===== src/rtl/uart_fifo_ctrl.sv =====
// uart_fifo_ctrl: pointer/status controller for a 16-entry UART FIFO; define FIFO_CTRL_STICKY_ERR_EN for sticky overflow/underflow
module uart_fifo_ctrl #(
  parameter int FIFO_DEPTH   = 16,
  parameter int FIFO_C_WIDTH = 4,
  parameter int AF_LEVEL     = 14,
  parameter int AE_LEVEL     = 2
) (
  input  logic                    clk,
  input  logic                    rst,
  input  logic                    wr_req,
  input  logic                    rd_req,
  input  logic                    flush,
  input  logic                    err_clr,
  output logic [FIFO_C_WIDTH-1:0] wr_addr,
  output logic [FIFO_C_WIDTH-1:0] rd_addr,
  output logic                    wr_en,
  output logic                    rd_ack,
  output logic                    full,
  output logic                    empty,
  output logic                    almost_full,
  output logic                    almost_empty,
  output logic [FIFO_C_WIDTH:0]   count,
  output logic                    overflow,
  output logic                    underflow
);
  logic [FIFO_C_WIDTH:0] r_wr_ptr, r_rd_ptr;
  logic                  w_ovf_ev, w_unf_ev;
  assign wr_addr      = r_wr_ptr[FIFO_C_WIDTH-1:0];
  assign rd_addr      = r_rd_ptr[FIFO_C_WIDTH-1:0];
  assign count        = r_wr_ptr - r_rd_ptr;
  assign empty        = r_wr_ptr == r_rd_ptr;
  assign full         = (wr_addr == rd_addr) && (r_wr_ptr[FIFO_C_WIDTH] != r_rd_ptr[FIFO_C_WIDTH]);
  assign almost_full  = count >= (FIFO_C_WIDTH+1)'(AF_LEVEL);
  assign almost_empty = count <= (FIFO_C_WIDTH+1)'(AE_LEVEL);
  assign wr_en        = wr_req & ~full & ~flush;
  assign rd_ack       = rd_req & ~empty & ~flush;
  assign w_ovf_ev     = wr_req & full & ~flush;
  assign w_unf_ev     = rd_req & empty & ~flush;
  // advance pointers on accepted ops; flush returns both to zero
  always_ff @(posedge clk or posedge rst) begin
    if (rst) begin
      r_wr_ptr <= '0;
      r_rd_ptr <= '0;
    end else if (flush) begin
      r_wr_ptr <= '0;
      r_rd_ptr <= '0;
    end else begin
      r_wr_ptr <= r_wr_ptr + (FIFO_C_WIDTH+1)'(wr_en);
      r_rd_ptr <= r_rd_ptr + (FIFO_C_WIDTH+1)'(rd_ack);
    end
  end
`ifdef FIFO_CTRL_STICKY_ERR_EN
  // sticky error flags: a new event wins over a coincident clear
  always_ff @(posedge clk or posedge rst) begin
    if (rst) begin
      overflow  <= 1'b0;
      underflow <= 1'b0;
    end else begin
      overflow  <= w_ovf_ev | (overflow & ~err_clr);
      underflow <= w_unf_ev | (underflow & ~err_clr);
    end
  end
`else
  logic w_unused;
  assign w_unused = err_clr;
  // one-cycle registered pulse per rejected request
  always_ff @(posedge clk or posedge rst) begin
    if (rst) begin
      overflow  <= 1'b0;
      underflow <= 1'b0;
    end else begin
      overflow  <= w_ovf_ev;
      underflow <= w_unf_ev;
    end
  end
`endif
endmodule


===== config.mk =====
export PLATFORM = asap7
export DESIGN_NAME = uart_fifo_ctrl
export DESIGN_NICKNAME = d
export VERILOG_FILES = /design/src/rtl/uart_fifo_ctrl.sv
export SDC_FILE = /design/constraint.sdc
export NUM_CORES = 1
export LEC_CHECK = 0
export BUFFER_PORTS_ARGS = -buffer_cell BUFx3_ASAP7_75t_R
export CAP_MARGIN = 15
export CELL_PAD_IN_SITES_DETAIL_PLACEMENT = 1
export CELL_PAD_IN_SITES_GLOBAL_PLACEMENT = 2
export CORE_MARGIN = 3
export CORE_UTILIZATION = 33
export CORNER = BC
export DETAILED_ROUTE_END_ITERATION = 8
export PLACE_DENSITY_LB_ADDON = 0.3
export SYNTH_ARGS = -nofsm -noshare
export SYNTH_HDL_FRONTEND = slang
export SYNTH_SLANG_ARGS = --single-unit

===== constraint.sdc =====
# times in ps, capacitances in fF
create_clock -name clk -period 263 [get_ports clk]
set_input_delay 26.3 -clock clk [delete_from_list [all_inputs] [get_ports clk]]
set_output_delay 26.3 -clock clk [all_outputs]
set_load 2 [all_outputs]

==> results of run 1 <==
[registers in the layout (all words and copies together) (netlist names)]
name and cells:
r_rd_ptr 5, overflow 1, underflow 1, r_wr_ptr 5
[cells in the mapped netlist (all sizes together)]
cell type,instances,area share (%)
INV,20,7.7
DFFASRHQN,12,36
BUF,11,7.0
AND3,8,5.5
OA211,5,4.6
OAI21,5,4.6
AO21,4,2.8
OR3,4,2.8
XOR2,4,5.1
FA,3,4.8
NAND2,3,2.1
NOR2,3,2.1
OR5,3,2.8
XNOR2,3,3.9
AND2,2,1.4
AND4,2,1.6
OR4,2,1.6
AND5,1,0.92
NOR3,1,1.3
OA21,1,0.80
OR2,1,0.69
TIEHI,1,0.34
[routing by layer]
| metal | vias to the layer above | GRT usage (%) | routed length [um] |
|---|---|---|---|
| M4 | 14 | 1.54 | 33 |
| M5 | 0 | 1.27 | 18 |
| M1 | 368 | - | - |
| M3 | 49 | 4.12 | 125 |
| M6 | 0 | 0 | 0 |
| M7 | - | 0 | 0 |
| M2 | 521 | 6.06 | 129 |
[critical path, cell delays in order (launching register included)]
cell and delay [ps]:
DFFASRHQNx1 47, INVx2 8, AND2x4 14, FAx1 14
INVx1 12, FAx1 17, INVx1 14, FAx1 32
BUFx3 19, OR4x1 26, INVx1 7, BUFx3 13
[power by group through the flow]
stage               Combinational, W  Sequential, W   Clock, W
floorplan                  0.0000628      0.0000507          0
global placement           0.0000975      0.0000481          0
detailed placement         0.0000982      0.0000482          0
CTS                         0.000101      0.0000470  0.0000382
global route                0.000106      0.0000472  0.0000406
finish                     0.0000991      0.0000470  0.0000371
[how the worst max path moves through the flow]
stage                                     start            to  slack [ps]  cells past startpoint
after floorplan           r_rd_ptr[0]$_DFF_PP0_  almost_empty          -3                      9
after global placement    r_rd_ptr[0]$_DFF_PP0_  almost_empty          10                     10
after detailed placement  r_rd_ptr[0]$_DFF_PP0_  almost_empty           7                     10
after CTS                 r_rd_ptr[0]$_DFF_PP0_  almost_empty         -20                     11
after global routing      r_rd_ptr[0]$_DFF_PP0_  almost_empty         -31                     11
final                     r_rd_ptr[0]$_DFF_PP0_  almost_empty         -18                     11
[final cells by class]
type / instances / share of cell area, %
clock buffers: 3 / 1.31
inverters: 20 / 5.95
multi-input cells: 55 / 37.8
flip-flops and latches: 12 / 27.3
well taps: 44 / 7.70
tie cells: 12 / 3.15
repair buffers: 32 / 16.8
[logic make-up (layout without fill, tap and decap cells)]
| family | count (synthesis) | in the layout | share of synthesized area (%) |
|---|---|---|---|
| compound gates | 15 | 15 | 12.7 |
| xor+xnor | 7 | 7 | 8.96 |
| fa+ha+maj | 3 | 3 | 4.82 |
| buf+inv | 31 | 55 | 14.7 |
| flops | 12 | 12 | 35.8 |
| other cells | 1 | 12 | 0.344 |
| simple gates | 30 | 30 | 22.6 |
[stage by stage]
stage / power (W) / TNS (ps) / std cells / hold slack [ps] / utilization, %
2_1_floorplan: 0.000113 / -3.20 / 110 / 21.6 / -
3_3_place_gp: 0.000146 / 0 / 173 / 35.2 / 44.5
3_5_place_dp: 0.000146 / 0 / 173 / 35.1 / 44.5
4_1_cts: 0.000187 / -33.9 / 178 / 0.626 / 45.6
5_1_grt: 0.000193 / -56.8 / 178 / 0.792 / 45.6
6_report: 0.000183 / -31.1 / 178 / 1.63 / 45.6
[timing repair]
action | CTS | global route
setup buffers | 2 | 0
endpoints found under the hold margin | 0 | 0
pin swaps | 1 | 0
endpoints found under the setup margin | 3 | 2
==> reports/summary.txt, run 1 <==
Status -> finished with violations
Violated checks -> setup timing
Seq cells post-synth -> 12
Die footprint -> 149 sq um
Total I/O pin count -> 27
CORE AREA -> 36.6 sq um
Slew Viols, Final -> 0
CTS hold repair buffers -> 0
Pleak -> 9.19 nW
Worst-Skew Late Latency -> 30 ps
Yosys warns -> 1
P_int -> 0.000108 W
Worst Setup Start Kind -> flip-flop
Sink Count -> 12
Final setup margin -> -18.2 ps
Synthesized netlist cell count -> 99
Mapped cell area -> 12.7 sq um
Vias/cell -> 5.35
# DRC -> 0
Comb pwr share -> 54.1%
Die Wd -> 12.2 um
Post-Route Skew -> 1.66 ps
# fillers -> 269
WHS Path Cells -> 2
R2R cell count -> 6
RSZ-0062 raised after global routing -> true
Multi-input combinational cell area -> 6.30 sq um
CTS tree -> done
Post-route design area -> 16.7 sq um
Place WS -> 6.99 ps
Clock share of power -> 20.3%
Hold Path End -> r_wr_ptr[3]$_DFF_PP0_
First-pass GRT wire length -> 494 um
Min Tclk post-route -> 281 ps
Vias in the first global route -> 920
Synthesized area per cell -> 0.128 sq um
Most common cell after layout, fill and taps aside -> BUFx3
Worst Path Class, Setup -> flip-flop to output port
Register area -> 4.55 sq um
Pin slew with the least headroom to its limit -> 78.6 ps
Total Nets Final -> 145
Global route overflow -> 0
Overall Global Routing Usage -> 2.63%
Share of cells above drive strength 1 -> 40.3%
Final ANT Viol Nets -> 0
Post-DP HPWL -> 255 um
I/O Buffers -> 25
Largest net degree at the start of global routing -> 16
Worst R2R Setup Slack -> 53 ps
Achievable Freq -> 3.56 GHz
Flop pwr share -> 25.7%
Sw frac -> 40.9%
HP Class -> input port to flip-flop
Synth cell types -> 27
Dpl cell area -> 16.3 sq um
CP Data Arrival Time -> 255 ps
Initial detailed-routing violation count -> 20
Slew margin rel. -> 75.4%
Setup crit end kind -> output port
NetSw -> 0.0000750 W
Commonest non-fill, non-tap cells in the layout -> BUFx3, INVx1, DFFASRHQNx1, TIEHIx1, AND3x1
Synthesis-to-finish area growth -> 31.2%
CTS Buf Count -> 3
Root buffer cell -> BUFx2
CTS Buffer Depth -> 2
Final Hold Vio Count -> 0
Height of the die -> 12.2 um
Seq/Total Area, Yosys -> 35.8%
WL/cell -> 1.72 um
Clock Pin Slew Worst Setup and Hold Paths -> 16 ps
Peak supply drop -> 2.01 mV
Starting density of the core -> 34.7%
Tcrit/Tclk final -> 107%
Critical register-to-register path startpoint -> r_wr_ptr[1]$_DFF_PP0_
# resized after CTS -> 0
Via count -> 952
HP Start -> flush
Crit Path Max Fanout -> 3
Power Dens Cells -> 11000 nW/um^2
# diodes -> 0
Finish-stage setup viols -> 2
Crit path required time -> 237 ps
First-pass DRT Iterations -> 2
# H-tree levels -> 1
Routed wire length -> 306 um
Max-Cap Viols -> 0
RR Endpoint -> r_rd_ptr[2]$_DFF_PP0_
RD Place Congestion -> 0.461
Std cell rows -> 22
Note: power is estimated with default switching activity, not from simulation.
==> run 2, diff against run 1 <==
--- a/config.mk
+++ b/config.mk
@@ -9,6 +9,7 @@
 export CAP_MARGIN = 15
 export CELL_PAD_IN_SITES_DETAIL_PLACEMENT = 1
 export CELL_PAD_IN_SITES_GLOBAL_PLACEMENT = 2
+export CORE_ASPECT_RATIO = 0.9
 export CORE_MARGIN = 3
 export CORE_UTILIZATION = 33
 export CORNER = BC
==> run 2 against run 1 <==
Final cell count fell by 1.1%; critical path depth did not move; utilization rose by 2.4 points; flip-flop and latch count did not move; the run still ends with setup timing unresolved; cell area rose by 0.79%.
==> reports/summary.txt, run 2 (synthesized netlist as in run 1, its figures left out) <==
Slew Viols, Final -> 0 (unchanged)
Pin slew with the least headroom to its limit -> 78.0 ps (was 78.6 ps)
Critical path buffers and inverters -> 6 (unchanged)
Post-Route Skew -> 2.04 ps (was 1.66 ps)
Global route overflow -> 0 (unchanged)
Worst-Skew Late Latency -> 31 ps (was 30 ps)
Clock Pin Slew Worst Setup and Hold Paths -> 19 ps (was 16 ps)
Setup crit end kind -> output port (unchanged)
I/O Buffers -> 25 (unchanged)
First-pass GRT wire length -> 481 um (was 494 um)
Final ANT Viol Nets -> 0 (unchanged)
Largest registers -> r_rd_ptr x5, r_wr_ptr x5 (unchanged)
# DRC -> 0 (unchanged)
Min Tclk post-route -> 282 ps (was 281 ps)
RSZ-0062 raised after global routing -> true (unchanged)
Status -> finished with violations (unchanged)
# diodes -> 0 (unchanged)
Dpl cell area -> 16.2 sq um (was 16.3 sq um)
Post-DP HPWL -> 267 um (was 255 um)
Final setup margin -> -18.8 ps (was -18.2 ps)
Slew margin rel. -> 75.6% (was 75.4%)
Tcrit/Tclk final -> 107% (about the same)
CP max stage delay -> 47 ps (about the same)
CTS Buffer Depth -> 2 (unchanged)
Largest net degree at the start of global routing -> 16 (unchanged)
Vias/cell -> 5.49 (was 5.35)
Root buffer cell -> BUFx2 (unchanged)
Via count -> 967 (was 952)
Vias in the first global route -> 930 (was 920)
Finish-stage setup viols -> 2 (unchanged)
Pleak -> 9.38 nW (was 9.19 nW)
Die footprint -> 149 sq um (about the same)
Crit-path cells -> INVx2 > AND2x4 > FAx1 > INVx1 > FAx1 > INVx1 > FAx1 > BUFx3 > OR4x1 > INVx1 > BUFx3 (unchanged)
Post-route design area -> 16.8 sq um (was 16.7 sq um)
Sink Count -> 12 (unchanged)
Final Hold Vio Count -> 0 (unchanged)
Total Nets Final -> 146 (was 145)
Routed wire length -> 319 um (was 306 um)
Power Dens Cells -> 12200 nW/um^2 (was 11000 nW/um^2)
CTS Buf Count -> 3 (unchanged)
Initial detailed-routing violation count -> 13 (was 20)
HP Class -> input port to flip-flop (unchanged)
Crit path required time -> 237 ps (about the same)
CORE AREA -> 35.0 sq um (was 36.6 sq um)
Synthesis-to-finish area growth -> 32.3% (was 31.2%)
CP Data Arrival Time -> 255 ps (about the same)
Max-Cap Viols -> 0 (unchanged)
Peak supply drop -> 2.65 mV (was 2.01 mV)
Violated checks -> setup timing (unchanged)
Share of cells above drive strength 1 -> 41.2% (was 40.3%)
Most common cell after layout, fill and taps aside -> BUFx3 (unchanged)
Std cell rows -> 20 (was 22)
Worst Path Class, Setup -> flip-flop to output port (unchanged)
Height of the die -> 11.9 um (was 12.2 um)
Cell family with most CP delay -> buffers and inverters (unchanged)
RD Place Congestion -> 0.469 (was 0.461)
CTS tree -> done (unchanged)
Final TNS setup -> -32.3 ps (was -31.1 ps)
Total I/O pin count -> 27 (unchanged)
Commonest non-fill, non-tap cells in the layout -> BUFx3, INVx1, DFFASRHQNx1, TIEHIx1, AND3x1 (unchanged)
Crit Path Max Fanout -> 3 (unchanged)
Achievable Freq -> 3.55 GHz (was 3.56 GHz)
First-pass DRT Iterations -> 3 (was 2)
# H-tree levels -> 1 (unchanged)
Overall Global Routing Usage -> 2.64% (was 2.63%)
Die Wd -> 12.5 um (was 12.2 um)
Max stage delay cell, worst path -> DFFASRHQNx1 (unchanged)
WL/cell -> 1.81 um (was 1.72 um)
Worst Setup Start Kind -> flip-flop (unchanged)
Starting density of the core -> 36.3% (was 34.7%)
[run 2: cell types whose count changed in the layout (fill, tap and decap cells not counted)]
cell   before  now
BUFx8       0    1
BUFx2       3    4
[run 2: timing repair]
item,in CTS,in global routing
setup endpoints to repair,3,2
pin swaps,1,0
setup buffers,2,0
endpoints found under the hold margin,0,1
hold buffers,0,1
resized for setup,0,0
[run 2: power breakdown]
group / switching, W / leakage, nW / internal (W) / total [W]
combinational: 0.0000516 / 7.88 / 0.0000483 / 0.0000999
clock: 0.0000251 / 0.283 / 0.0000324 / 0.0000575
sequential: 0.00000216 / 1.22 / 0.0000446 / 0.0000468
total: 0.0000789 / 9.38 / 0.000125 / 0.000204
[run 2: metal layers]
metal  wire [um]  up-vias  track usage [%]
M1             -      372                -
M2           127      526             5.79
M3           137       55             4.38
M4            36       14             1.55
M5            18        0             1.33
M6             0        0                0
M7             0        -                0
[run 2: stage by stage]
step           setup WS [ps]  total power [W]  hold slack, ps  instances  utilization [%]
2_1_floorplan          -2.82         0.000113            21.6        110                -
6_report               -18.8         0.000204            5.17        176             48.0
3_5_place_dp            8.51         0.000146            35.5        169             46.2
3_3_place_gp            9.62         0.000146            35.1        169             46.2
4_1_cts                -20.1         0.000206           0.171        175             47.8
5_1_grt                -31.6         0.000213            5.06        176             48.0
[run 2: final cells by class]
cell class                 instances  area [sq um]
tie                               12         0.525
sequential                        12          4.55
multi-input combinational         55          6.30
tap                               40          1.17
timing repair buffer              33          2.87
clock buffer                       4         0.394
fill                             257          18.2
inverter                          20         0.991
[run 2: path summary, 6_finish.rpt]
path / start / endpoint / slack (ps) / cells past startpoint
setup / recovery: r_rd_ptr[0]$_DFF_PP0_ / almost_empty / -19 / 11
hold / removal: wr_req / overflow$_DFF_PP0_ / 5 / 2
hold reg to reg: r_rd_ptr[2]$_DFF_PP0_ / r_rd_ptr[2]$_DFF_PP0_ / 57 / 2
setup reg to reg: r_wr_ptr[1]$_DFF_PP0_ / r_rd_ptr[2]$_DFF_PP0_ / 53 / 6
min in group asynchronous: rst / r_wr_ptr[4]$_DFF_PP0_ / 8 / 2
max in group asynchronous: rst / r_rd_ptr[0]$_DFF_PP0_ / 239 / 2
==> run 3, diff against run 2 <==
--- a/config.mk
+++ b/config.mk
@@ -5,6 +5,7 @@
 export SDC_FILE = /design/constraint.sdc
 export NUM_CORES = 1
 export LEC_CHECK = 0
+export ABC_AREA = 1
 export BUFFER_PORTS_ARGS = -buffer_cell BUFx3_ASAP7_75t_R
 export CAP_MARGIN = 15
 export CELL_PAD_IN_SITES_DETAIL_PLACEMENT = 1
@@ -14,6 +15,7 @@
 export CORE_UTILIZATION = 33
 export CORNER = BC
 export DETAILED_ROUTE_END_ITERATION = 8
+export HOLD_SLACK_MARGIN = 15.0
 export PLACE_DENSITY_LB_ADDON = 0.3
 export SYNTH_ARGS = -nofsm -noshare
 export SYNTH_HDL_FRONTEND = slang
==> run 3 against run 2 <==
The flow still finishes with violations (setup timing); power down 36%; maximum frequency up 1.4%; sequential power down 9.6%; via count down 10%; non-clock buffer count up 2; flip-flop and latch count unchanged; combinational power down 49%; global-route usage down 0.21 points; largest cell class unchanged.
==> reports/summary.txt, run 3 <==
Final ANT Viol Nets -> 0 (unchanged)
Top-area cell type share of the netlist area -> 34.1% (was 35.8%)
CTS Buffer Depth -> 2 (unchanged)
Worst R2R Setup Slack -> 48 ps (was 53 ps)
Setup crit end kind -> output port (unchanged)
Vias/cell -> 4.80 (was 5.49)
Vias in the first global route -> 891 (was 930)
Yosys warns -> 1 (unchanged)
Top cells by area, synth -> DFFASRHQNx1, XNOR2x2, AND2x2 (was DFFASRHQNx1, INVx1, AND3x1)
Largest net degree at the start of global routing -> 13 (was 16)
Cell family with most CP delay -> buffers and inverters (unchanged)
Synth Flop Type -> DFFASRHQNx1 (unchanged)
Crit path required time -> 237 ps (about the same)
Pin slew with the least headroom to its limit -> 74.3 ps (was 78.0 ps)
CTS tree -> done (unchanged)
Status -> finished with violations (unchanged)
R2R cell count -> 7 (was 6)
Starting density of the core -> 35.4% (was 36.3%)
Peak supply drop -> 1.79 mV (was 2.65 mV)
Worst Path Class, Setup -> flip-flop to output port (unchanged)
Root buffer cell -> BUFx2 (unchanged)
Max-Cap Viols -> 0 (unchanged)
Overall Global Routing Usage -> 2.42% (was 2.64%)
CP max stage delay -> 47 ps (about the same)
Slew Viols, Final -> 0 (unchanged)
Max stage delay cell, worst path -> DFFASRHQNx1 (unchanged)
Most frequent cell after synthesis -> INVx1 (unchanged)
Largest family of logic cells by synthesized area -> simple AND/OR/NAND/NOR gates (unchanged)
Via count -> 868 (was 967)
Pleak -> 9.91 nW (was 9.38 nW)
Leading area contributor after synthesis -> DFFASRHQNx1 (unchanged)
HP Start -> wr_req (unchanged)
CP Data Arrival Time -> 252 ps (was 255 ps)
Slew margin rel. -> 76.8% (was 75.6%)
Total chip power -> 0.000130 W (was 0.000204 W)
Initial detailed-routing violation count -> 2 (was 13)
Synthesized area per cell -> 0.133 sq um (was 0.128 sq um)
Die footprint -> 153 sq um (was 149 sq um)
Compound-Gate Fraction of Synth Area -> 12.9% (was 12.7%)
Post-synthesis simple-gate area fraction -> 27.4% (was 22.6%)
Post-Route Skew -> 1.57 ps (was 2.04 ps)
Synthesis-to-finish area growth -> 31.2% (was 32.3%)
Power Dens Cells -> 7450 nW/um^2 (was 12200 nW/um^2)
Post-DP HPWL -> 258 um (was 267 um)
Final setup margin -> -14.9 ps (was -18.8 ps)
Crit-path cells -> INVx2 > NOR2x1 > FAx1 > INVx1 > FAx1 > INVx1 > FAx1 > BUFx3 > AND2x2 > AO21x1 > BUFx3 (was INVx2 > AND2x4 > FAx1 > INVx1 > FAx1 > INVx1 > FAx1 > BUFx3 > OR4x1 > INVx1 > BUFx3)
First-pass DRT Iterations -> 2 (was 3)
RD Place Congestion -> 0.476 (was 0.469)
Asr flop ratio synth -> 100% (unchanged)
Synth top cells by count -> INVx1, DFFASRHQNx1, AND2x2 (was INVx1, DFFASRHQNx1, BUFx2)
CP Launch Point -> r_wr_ptr[0]$_DFF_PP0_ (was r_rd_ptr[0]$_DFF_PP0_)
Die Wd -> 12.7 um (was 12.5 um)
Violated checks -> setup timing (unchanged)
# H-tree levels -> 1 (unchanged)
I/O Buffers -> 25 (unchanged)
Commonest non-fill, non-tap cells in the layout -> BUFx3, INVx1, DFFASRHQNx1, TIEHIx1, AND2x2 (was BUFx3, INVx1, DFFASRHQNx1, TIEHIx1, AND3x1)
Min Tclk post-route -> 278 ps (was 282 ps)
CP most frequent cell -> FAx1
Global route overflow -> 0 (unchanged)
WL/cell -> 1.60 um (was 1.81 um)
# diodes -> 0 (unchanged)
Total Nets Final -> 150 (was 146)
Largest registers -> r_rd_ptr x5, r_wr_ptr x5 (unchanged)
HP Class -> input port to flip-flop (unchanged)
Final TNS setup -> -24.8 ps (was -32.3 ps)
Tcrit/Tclk final -> 106% (was 107%)
First-pass GRT wire length -> 471 um (was 481 um)
Sink Count -> 12 (unchanged)
Clock Pin Slew Worst Setup and Hold Paths -> 16 ps (was 19 ps)
Worst-Skew Late Latency -> 30 ps (was 31 ps)
Instance count on the critical path -> 11 (unchanged)
Height of the die -> 12.0 um (was 11.9 um)
Xor and xnor fraction of the mapped netlist area -> 7.33% (was 8.96%)
# fillers -> 269 (was 257)
Mapped cell area -> 13.3 sq um (was 12.7 sq um)
Most common cell after layout, fill and taps aside -> BUFx3 (unchanged)
CTS Buf Count -> 3 (unchanged)
CORE AREA -> 37.7 sq um (was 35.0 sq um)
Seq/Total Area, Yosys -> 34.1% (was 35.8%)
Std cell rows -> 21 (was 20)
Fraction of the mapped netlist area in adder cells -> 4.60% (was 4.82%)
Synthesized netlist cell count -> 100 (was 99)
Worst Setup Start Kind -> flip-flop (unchanged)
Share of cells above drive strength 1 -> 47.5% (was 41.2%)
Crit Path Max Fanout -> 3 (unchanged)
RSZ-0062 raised after global routing -> true (unchanged)
Seq cells post-synth -> 12 (unchanged)
Critical path buffers and inverters -> 5 (was 6)
Achievable Freq -> 3.60 GHz (was 3.55 GHz)
Final Hold Vio Count -> 0 (unchanged)
# DRC -> 0 (unchanged)
Synth cell types -> 21 (was 27)
Routed wire length -> 289 um (was 319 um)
WHS Path Cells -> 3 (was 2)
Total I/O pin count -> 27 (unchanged)
Finish-stage setup viols -> 2 (unchanged)
Critical register-to-register path startpoint -> r_wr_ptr[3]$_DFF_PP0_ (was r_wr_ptr[1]$_DFF_PP0_)
run 3: metrics by stage:
step / setup slack [ps] / cell area (sq um) / utilization (%) / cells / hold slack, ps
finish: -14.9 / 17.5 / 46.4 / 181 / 18.0
global route: -27.8 / 17.5 / 46.4 / 181 / 17.0
CTS: -21.1 / 17.3 / 46.0 / 180 / 17.4
detailed placement: 8.95 / 16.7 / 44.3 / 172 / 43.7
global placement: 12.9 / 16.7 / 44.3 / 172 / 43.5
floorplan: 2.63 / 13.8 / - / 111 / 27.4
run 3: final timing paths:
| kind | to |
|---|---|
| min in group asynchronous | r_wr_ptr[4]$_DFF_PP0_ |
| min reg2reg | r_rd_ptr[3]$_DFF_PP0_ |
| max in group asynchronous | r_rd_ptr[1]$_DFF_PP0_ |
| min | overflow$_DFF_PP0_ |
| max reg2reg | r_rd_ptr[2]$_DFF_PP0_ |
| max | almost_full |
run 3: what timing repair did:
| item | CTS | global route |
|---|---|---|
| gates cloned | 0 | 0 |
| endpoints found under the setup margin | 2 | 4 |
| setup buffers | 3 | 1 |
| endpoints found under the hold margin | 14 | 0 |
| resized for setup | 0 | 2 |
| hold buffers | 2 | 0 |
| pin swaps | 1 | 2 |
run 3: metal layers:
| metal | track usage, % | routed length, um | vias up |
|---|---|---|---|
| M2 | 5.12 | 114 | 464 |
| M7 | 0 | 0 | - |
| M5 | 1.84 | 25 | 0 |
| M4 | 1.03 | 28 | 15 |
| M6 | 0 | 0 | 0 |
| M3 | 4.02 | 121 | 40 |
| M1 | - | - | 349 |
run 3: power by group:
group          switching (W)  internal, W  leakage (nW)  total (W)
clock              0.0000218    0.0000154         0.130  0.0000372
combinational      0.0000259    0.0000247          8.56  0.0000507
sequential        0.00000119    0.0000411          1.21  0.0000423
total              0.0000489    0.0000813          9.91   0.000130
run 3: layout make-up:
type	instances	area [sq um]	share of cell area [%]
Clock buffer	3	0.219	1.25
Timing Repair Buffer	35	3.09	17.7
Tie cell	12	0.525	3.00
Multi-Input combinational cell	57	6.95	39.8
Inverter	20	0.919	5.25
Sequential cell	12	4.55	26.0
Tap cell	42	1.22	7.01
run 3: cells by family (layout without fill, tap and decap cells):
kind of cell,count (synthesis),after routing
XOR/XNOR,6,6
AO/OA/AOI/OAI,16,16
other,1,12
adder cells (fa/ha/maj),3,3
buffers and inverters,30,58
AND/OR/NAND/NOR,32,32
flip-flops,12,12
run 3: worst register-to-register path, stage delays in order, from the launching register on:
cell         delay [ps]
DFFASRHQNx1          72
XNOR2x1              30
NAND2x2              10
NOR2x2               14
AOI21x1              20
NAND3x2              23
AND2x2               18
OA21x2               15
